==> src/rtl/chanlink_l1a_sched_pkg.sv <==
// Shared definitions for the L1A readout scheduler: FSM encoding and queue entry layout.
package chanlink_l1a_sched_pkg;

    localparam int L1A_DW = 37;

    localparam logic [1:0] ST_IDLE   = 2'd0;
    localparam logic [1:0] ST_LAUNCH = 2'd1;
    localparam logic [1:0] ST_WAIT   = 2'd2;
    localparam logic [1:0] ST_GAP    = 2'd3;

    typedef struct packed {
        logic              mlt;
        logic              ovlp;
        logic [L1A_DW-1:0] data;
    } l1a_ent_t;

    localparam int ENT_W = $bits(l1a_ent_t);

endpackage

==> src/rtl/chanlink_l1a_q.sv <==
// Synchronous FIFO holding pending L1As; a push into a full queue is taken when a pop frees a slot.
module chanlink_l1a_q #(
    parameter int DEPTH = 4,
    parameter int W     = 39
) (
    input  logic         clk_i,
    input  logic         rst_ni,
    input  logic         push_i,
    input  logic         pop_i,
    input  logic [W-1:0] din_i,
    output logic [W-1:0] dout_o,
    output logic         full_o,
    output logic         empty_o
);

    localparam int AW = $clog2(DEPTH);

    logic [W-1:0]  mem_q [DEPTH];
    logic [AW-1:0] wr_ptr_q, rd_ptr_q;
    logic [AW:0]   cnt_q;
    logic          do_push, do_pop;

    assign full_o  = (cnt_q == (AW+1)'(DEPTH));
    assign empty_o = (cnt_q == '0);
    assign do_pop  = pop_i & ~empty_o;
    assign do_push = push_i & (~full_o | do_pop);
    assign dout_o  = mem_q[rd_ptr_q];

    always_ff @(posedge clk_i or negedge rst_ni) begin
        if (!rst_ni) begin
            wr_ptr_q <= '0;
            rd_ptr_q <= '0;
            cnt_q    <= '0;
        end else begin
            if (do_push) wr_ptr_q <= wr_ptr_q + 1'b1;
            if (do_pop)  rd_ptr_q <= rd_ptr_q + 1'b1;
            case ({do_push, do_pop})
                2'b10:   cnt_q <= cnt_q + 1'b1;
                2'b01:   cnt_q <= cnt_q - 1'b1;
                default: cnt_q <= cnt_q;
            endcase
        end
    end

    // Storage needs no reset: only entries counted by cnt_q are ever read.
    always_ff @(posedge clk_i) begin
        if (do_push) mem_q[wr_ptr_q] <= din_i;
    end

endmodule

==> src/rtl/chanlink_l1a_sched.sv <==
// L1A readout scheduler: queues L1As, tags overlaps from trigger spacing and launches one ring readout per L1A.
module chanlink_l1a_sched
    import chanlink_l1a_sched_pkg::*;
#(
    parameter int QDEPTH  = 4,
    parameter int TMO_CYC = 1023,
    parameter int GAP_CYC = 2
) (
    input  logic              RCLK,
    input  logic              RST_B,
    input  logic [6:0]        SAMP_MAX,
    input  logic              L1A_IN,
    input  logic [L1A_DW-1:0] L1A_DATA_IN,
    input  logic              LAST_WRD,
    output logic              TRIG_OUT,
    output logic              L1A_WRT_EN,
    output logic [L1A_DW-1:0] L1A_EVT_DATA,
    output logic              OVLP,
    output logic              MLT_OVLP,
    output logic              QFULL,
    output logic [7:0]        DROP_CNT,
    output logic              TMO_ERR,
    output logic [1:0]        SCHED_ST
);

    logic [1:0] st_q, st_d;
    logic [9:0] tmr_q, tmr_d;
    logic [7:0] spc_q, drop_q;
    logic       prev_ovlp_q, tmo_q, trig_q, tmo_set;
    l1a_ent_t   evt_q, push_ent, head_ent;
    logic       q_full, q_empty, pop, accept, drop, ovlp, mlt;

    assign pop    = (st_q == ST_LAUNCH);
    assign accept = L1A_IN & (~q_full | pop);
    assign drop   = L1A_IN & q_full & ~pop;
    assign ovlp   = (spc_q <= {1'b0, SAMP_MAX});
    assign mlt    = ovlp & prev_ovlp_q;
    assign push_ent = '{mlt: mlt, ovlp: ovlp, data: L1A_DATA_IN};

    chanlink_l1a_q #(.DEPTH(QDEPTH), .W(ENT_W)) u_q (
        .clk_i  (RCLK),
        .rst_ni (RST_B),
        .push_i (L1A_IN),
        .pop_i  (pop),
        .din_i  (push_ent),
        .dout_o (head_ent),
        .full_o (q_full),
        .empty_o(q_empty)
    );

    // One timer serves both WAIT_DONE (timeout) and GAP (idle spacing).
    always_comb begin
        st_d    = st_q;
        tmr_d   = '0;
        tmo_set = 1'b0;
        unique case (st_q)
            ST_IDLE:   if (!q_empty) st_d = ST_LAUNCH;
            ST_LAUNCH: st_d = ST_WAIT;
            ST_WAIT: begin
                if (LAST_WRD) begin
                    st_d = ST_GAP;
                end else if (tmr_q == 10'(TMO_CYC - 1)) begin
                    st_d    = ST_GAP;
                    tmo_set = 1'b1;
                end else begin
                    tmr_d = tmr_q + 1'b1;
                end
            end
            ST_GAP: begin
                if (tmr_q == 10'(GAP_CYC - 1)) st_d = ST_IDLE;
                else                           tmr_d = tmr_q + 1'b1;
            end
        endcase
    end

    always_ff @(posedge RCLK or negedge RST_B) begin
        if (!RST_B) begin
            st_q        <= ST_IDLE;
            tmr_q       <= '0;
            spc_q       <= 8'hFF;
            prev_ovlp_q <= 1'b0;
            drop_q      <= '0;
            tmo_q       <= 1'b0;
            trig_q      <= 1'b0;
            evt_q       <= '0;
        end else begin
            st_q   <= st_d;
            tmr_q  <= tmr_d;
            trig_q <= pop;
            if (pop) evt_q <= head_ent;
            if (accept) begin
                spc_q       <= '0;
                prev_ovlp_q <= ovlp;
            end else if (spc_q != 8'hFF) begin
                spc_q <= spc_q + 1'b1;
            end
            if (drop && drop_q != 8'hFF) drop_q <= drop_q + 1'b1;
            if (tmo_set) tmo_q <= 1'b1;
        end
    end

    assign TRIG_OUT     = trig_q;
    assign L1A_WRT_EN   = trig_q;
    assign L1A_EVT_DATA = evt_q.data;
    assign OVLP         = evt_q.ovlp;
    assign MLT_OVLP     = evt_q.mlt;
    assign QFULL        = q_full;
    assign DROP_CNT     = drop_q;
    assign TMO_ERR      = tmo_q;
    assign SCHED_ST     = st_q;

endmodule

==> config.mk <==
export PLATFORM = ihp-sg13g2
export DESIGN_NAME = chanlink_l1a_sched
export DESIGN_NICKNAME = d
export VERILOG_FILES = /design/src/rtl/chanlink_l1a_sched_pkg.sv /design/src/rtl/chanlink_l1a_q.sv /design/src/rtl/chanlink_l1a_sched.sv
export SDC_FILE = /design/constraint.sdc
export NUM_CORES = 1
export LEC_CHECK = 0
export BUFFER_PORTS_ARGS = -buffer_cell sg13g2_buf_2
export CAP_MARGIN = 20
export CORE_UTILIZATION = 45
export DETAILED_ROUTE_END_ITERATION = 10
export PLACE_DENSITY = 0.66
export SLEW_MARGIN = 20
export SYNTH_ARGS = -nofsm -noshare
export SYNTH_HDL_FRONTEND = slang
export SYNTH_SLANG_ARGS = --single-unit
==> constraint.sdc <==
create_clock -name RCLK -period 1.9 [get_ports RCLK]
set_input_delay 0.19 -clock RCLK [delete_from_list [all_inputs] [get_ports RCLK]]
set_output_delay 0.19 -clock RCLK [all_outputs]
set_load 0.01 [all_outputs]
==> impl_metrics.csv <==
group,metric,value,unit
synthesis,yosys.area.top_type,"dfrbpq_1",
floorplan,nWellTaps,0,
sta,rsz0062_at_grt,"no",
global_route,use_metal2,16.5,%
synthesis,syn_inst,690,
sta,drv_slew,0,
placed_design,port_buffers,100,
hold_path,hp-class,"primary input to flop",
sta,fin_worst_skew,0.00735,ns
sta,fmax,658,MHz
power,vdd_ir_drop_max,6.90,mV
floorplan,io_pins,101,
cts,ctsHoldBuffers,0,
cts,ctsRootBufferMaster,"buf_8",
cts,cts_inserted_buffers,39,
routing,via_per_inst,5.70,
cts,cts.sinks,233,
cts,htree_levels,3,
cts,cts_buffer_depth,3,
worst_setup_path,crit_arrival,1.68,ns
synthesis,synth-seq-cells,233,
global_route,grtUsagemetal3,11.3,%
placed_design,pre_cts_ws,0.391,ns
floorplan,die_h,239,um
worst_setup_path,cp_data_required_time,2.06,ns
worst_setup_path,crit_type,"flop to flop",
sta,drv_fanout,0,
sta,final-hold-violation-count,0,
power,pwr_density_cell,864,nW/um^2
sta,worst_slew_pin_slew,0.357,ns
floorplan,die_w,239,um
global_route,top_usage_layer,"Metal2",
cts,cts_tree,"built",
sta,fin_setup_tns,0,ns
routing,drtIter0Drc,206,
synthesis,synth_top_area_share,61.1,%
placed_design,hpwl,22000,um
floorplan,core.rowCount,53,
worst_setup_path,path_cells,"nand2b_2, nand3_1, nand4_1, buf_1, buf_2, mux2_1",
worst_setup_path,critPathLaunchType,"flop",
finish,final_cell_mix,"dfrbpq_1, mux2_1, tiehi",
finish,postLayoutCoreUtil,54.8,%
floorplan,die_area,57000,um^2
global_route,grt_use_metal4,0,%
finish,diodes,0,
synthesis,synth_warnings,1,
flow_run,maxCapViolCount,0,
synthesis,synth_area_leaders,"dfrbpq_1, mux2_1, mux4_1",
global_route,grt_remaining_overflow,0,
finish,final_common_cell,"dfrbpq_1",
placed_design,place_inst,963,
routing,antenna_left,0,
sta,setup_slack,0.380,ns
cts,clkTransAtPathRegs,0.02,ns
worst_setup_path,cp_top_family,"simple AND/OR/NAND/NOR gates",
global_route,grt_pass1_wl,45200,um
status,status,"finished, final reports clean",
sta,holdWs,0.115,ns
cts,cts_setup_buffers,0,
sta,period_share,80.0,%
synthesis,syn_area,18700,um^2
worst_setup_path,crit_path_top_delay_cell,"nand3_1",
routing,firstDrtPassIters,4,
finish,drive_gt1_share,16.4,%
finish,layout.nets,1052,
cts,clk-insertion-delay-late,0.29,ns
routing,via_count,5730,
power,p_leak,1320,nW
sta,maxSlewHeadroom,85.8,%
global_route,first_global_vias,6366,
routing,drc,0,
worst_setup_path,cp.buffers_inverters,2,
worst_setup_path,endpoint_kind,"flop",
global_route,grt_usage,6.83,%
global_route,grt_max_degree,9,
synthesis,yosysSeqAreaShare,61.1,%
routing,routed_wl,29200,um
floorplan,start_util,45.8,%
synthesis,yosysUniqueCellTypes,32,
global_route,antenna_found_initial,0,
finish,area_growth,19.6,%
worst_setup_path,max_stage_delay,0.27,ns
synthesis,synth_area_per_cell,27.1,um^2
routing,wire_per_inst,29.0,um
placed_design,gp_congestion,0.488,
worst_setup_path,crit_fanout,7,
floorplan,core_region_area,40800,um^2
cts,cts_resized,0,
sta,layout_min_cycle_time,1.52,ns
finish,layout.cells.non_filler,1006,
sta,setup_viol,0,
## logic make-up after synthesis
group                     Yosys count  synth area share, %
and+or+nand+nor                   115                 5.34
muxes                             227                 26.2
AOI/OAI and AO/OA                  38                 1.99
DFF                               233                 61.1
buffers and inverters              59                 4.05
other                               1               0.0388
xor gates and xnor gates           17                 1.32
## registers in the layout, indices dropped and copies added, names as in the netlist
signal and cells:
DROP_CNT 8, L1A_EVT_DATA 37, L1A_WRT_EN 1, MLT_OVLP 1
OVLP 1, SCHED_ST 2, TMO_ERR 1, prev_ovlp_q 1
spc_q 8, tmr_q 10, u_q.cnt_q 3, u_q.mem_q 156
u_q.rd_ptr_q 2, u_q.wr_ptr_q 2
## cells in the mapped netlist, drive strengths merged
master,n
nand3,11
nor4,5
inv,9
nand2b,12
a21o,1
and4,2
nand4,8
a21oi,6
dfrbpq,233
mux2,188
buf,50
a22oi,4
nand3b,1
tiehi,1
nor2,25
nor3,3
a221oi,2
nand2,32
xnor2,8
or2,9
and2,3
xor2,9
o21ai,25
nor2b,1
mux4,39
or3,3
## power breakdown
part / switching [mW] / internal [mW] / total (mW)
sequential: 0.839 / 9.71 / 10.5
clock: 1.43 / 2.87 / 4.30
combinational: 1.59 / 2.87 / 4.46
total: 3.86 / 15.4 / 19.3
## metrics by stage
step	instance area [um^2]	total power, mW
floorplan	19800	14.0
global placement	20600	15.1
detailed placement	20600	15.2
CTS	22300	19.5
global route	22300	20.1
finish	22300	19.3
## layer usage
| layer | part of all wire [%] | routed length, um |
|---|---|---|
| Metal4 | 0.44 | 129 |
| Metal5 | 0.065 | 19 |
| Metal3 | 46 | 13300 |
| Metal2 | 54 | 15700 |
## area by class of cell
| cell class | count | area, um^2 |
|---|---|---|
| flip-flops and latches | 233 | 11400 |
| repair buffers | 168 | 1530 |
| fillers | 2074 | 18400 |
| multi-input cells | 397 | 6510 |
| clock inverters | 1 | 5.44 |
| inverters | 9 | 49.0 |
| clock buffers | 42 | 1710 |
| tie cells | 156 | 1130 |
## path summary, 6_finish.rpt
path / start / end / slack (ns) / cells past startpoint
max in group asynchronous: RST_B / prev_ovlp_q / 1.20 / 3
max: SCHED_ST[1] / u_q.mem_q[1][19] / 0.38 / 6
min in group asynchronous: RST_B / spc_q[5] / 0.17 / 1
min reg2reg: TMO_ERR / TMO_ERR / 0.28 / 1
min: L1A_DATA_IN[14] / u_q.mem_q[2][14] / 0.12 / 2
max reg2reg: SCHED_ST[1] / u_q.mem_q[1][19] / 0.38 / 6
Power figures use the tool's default switching activity.
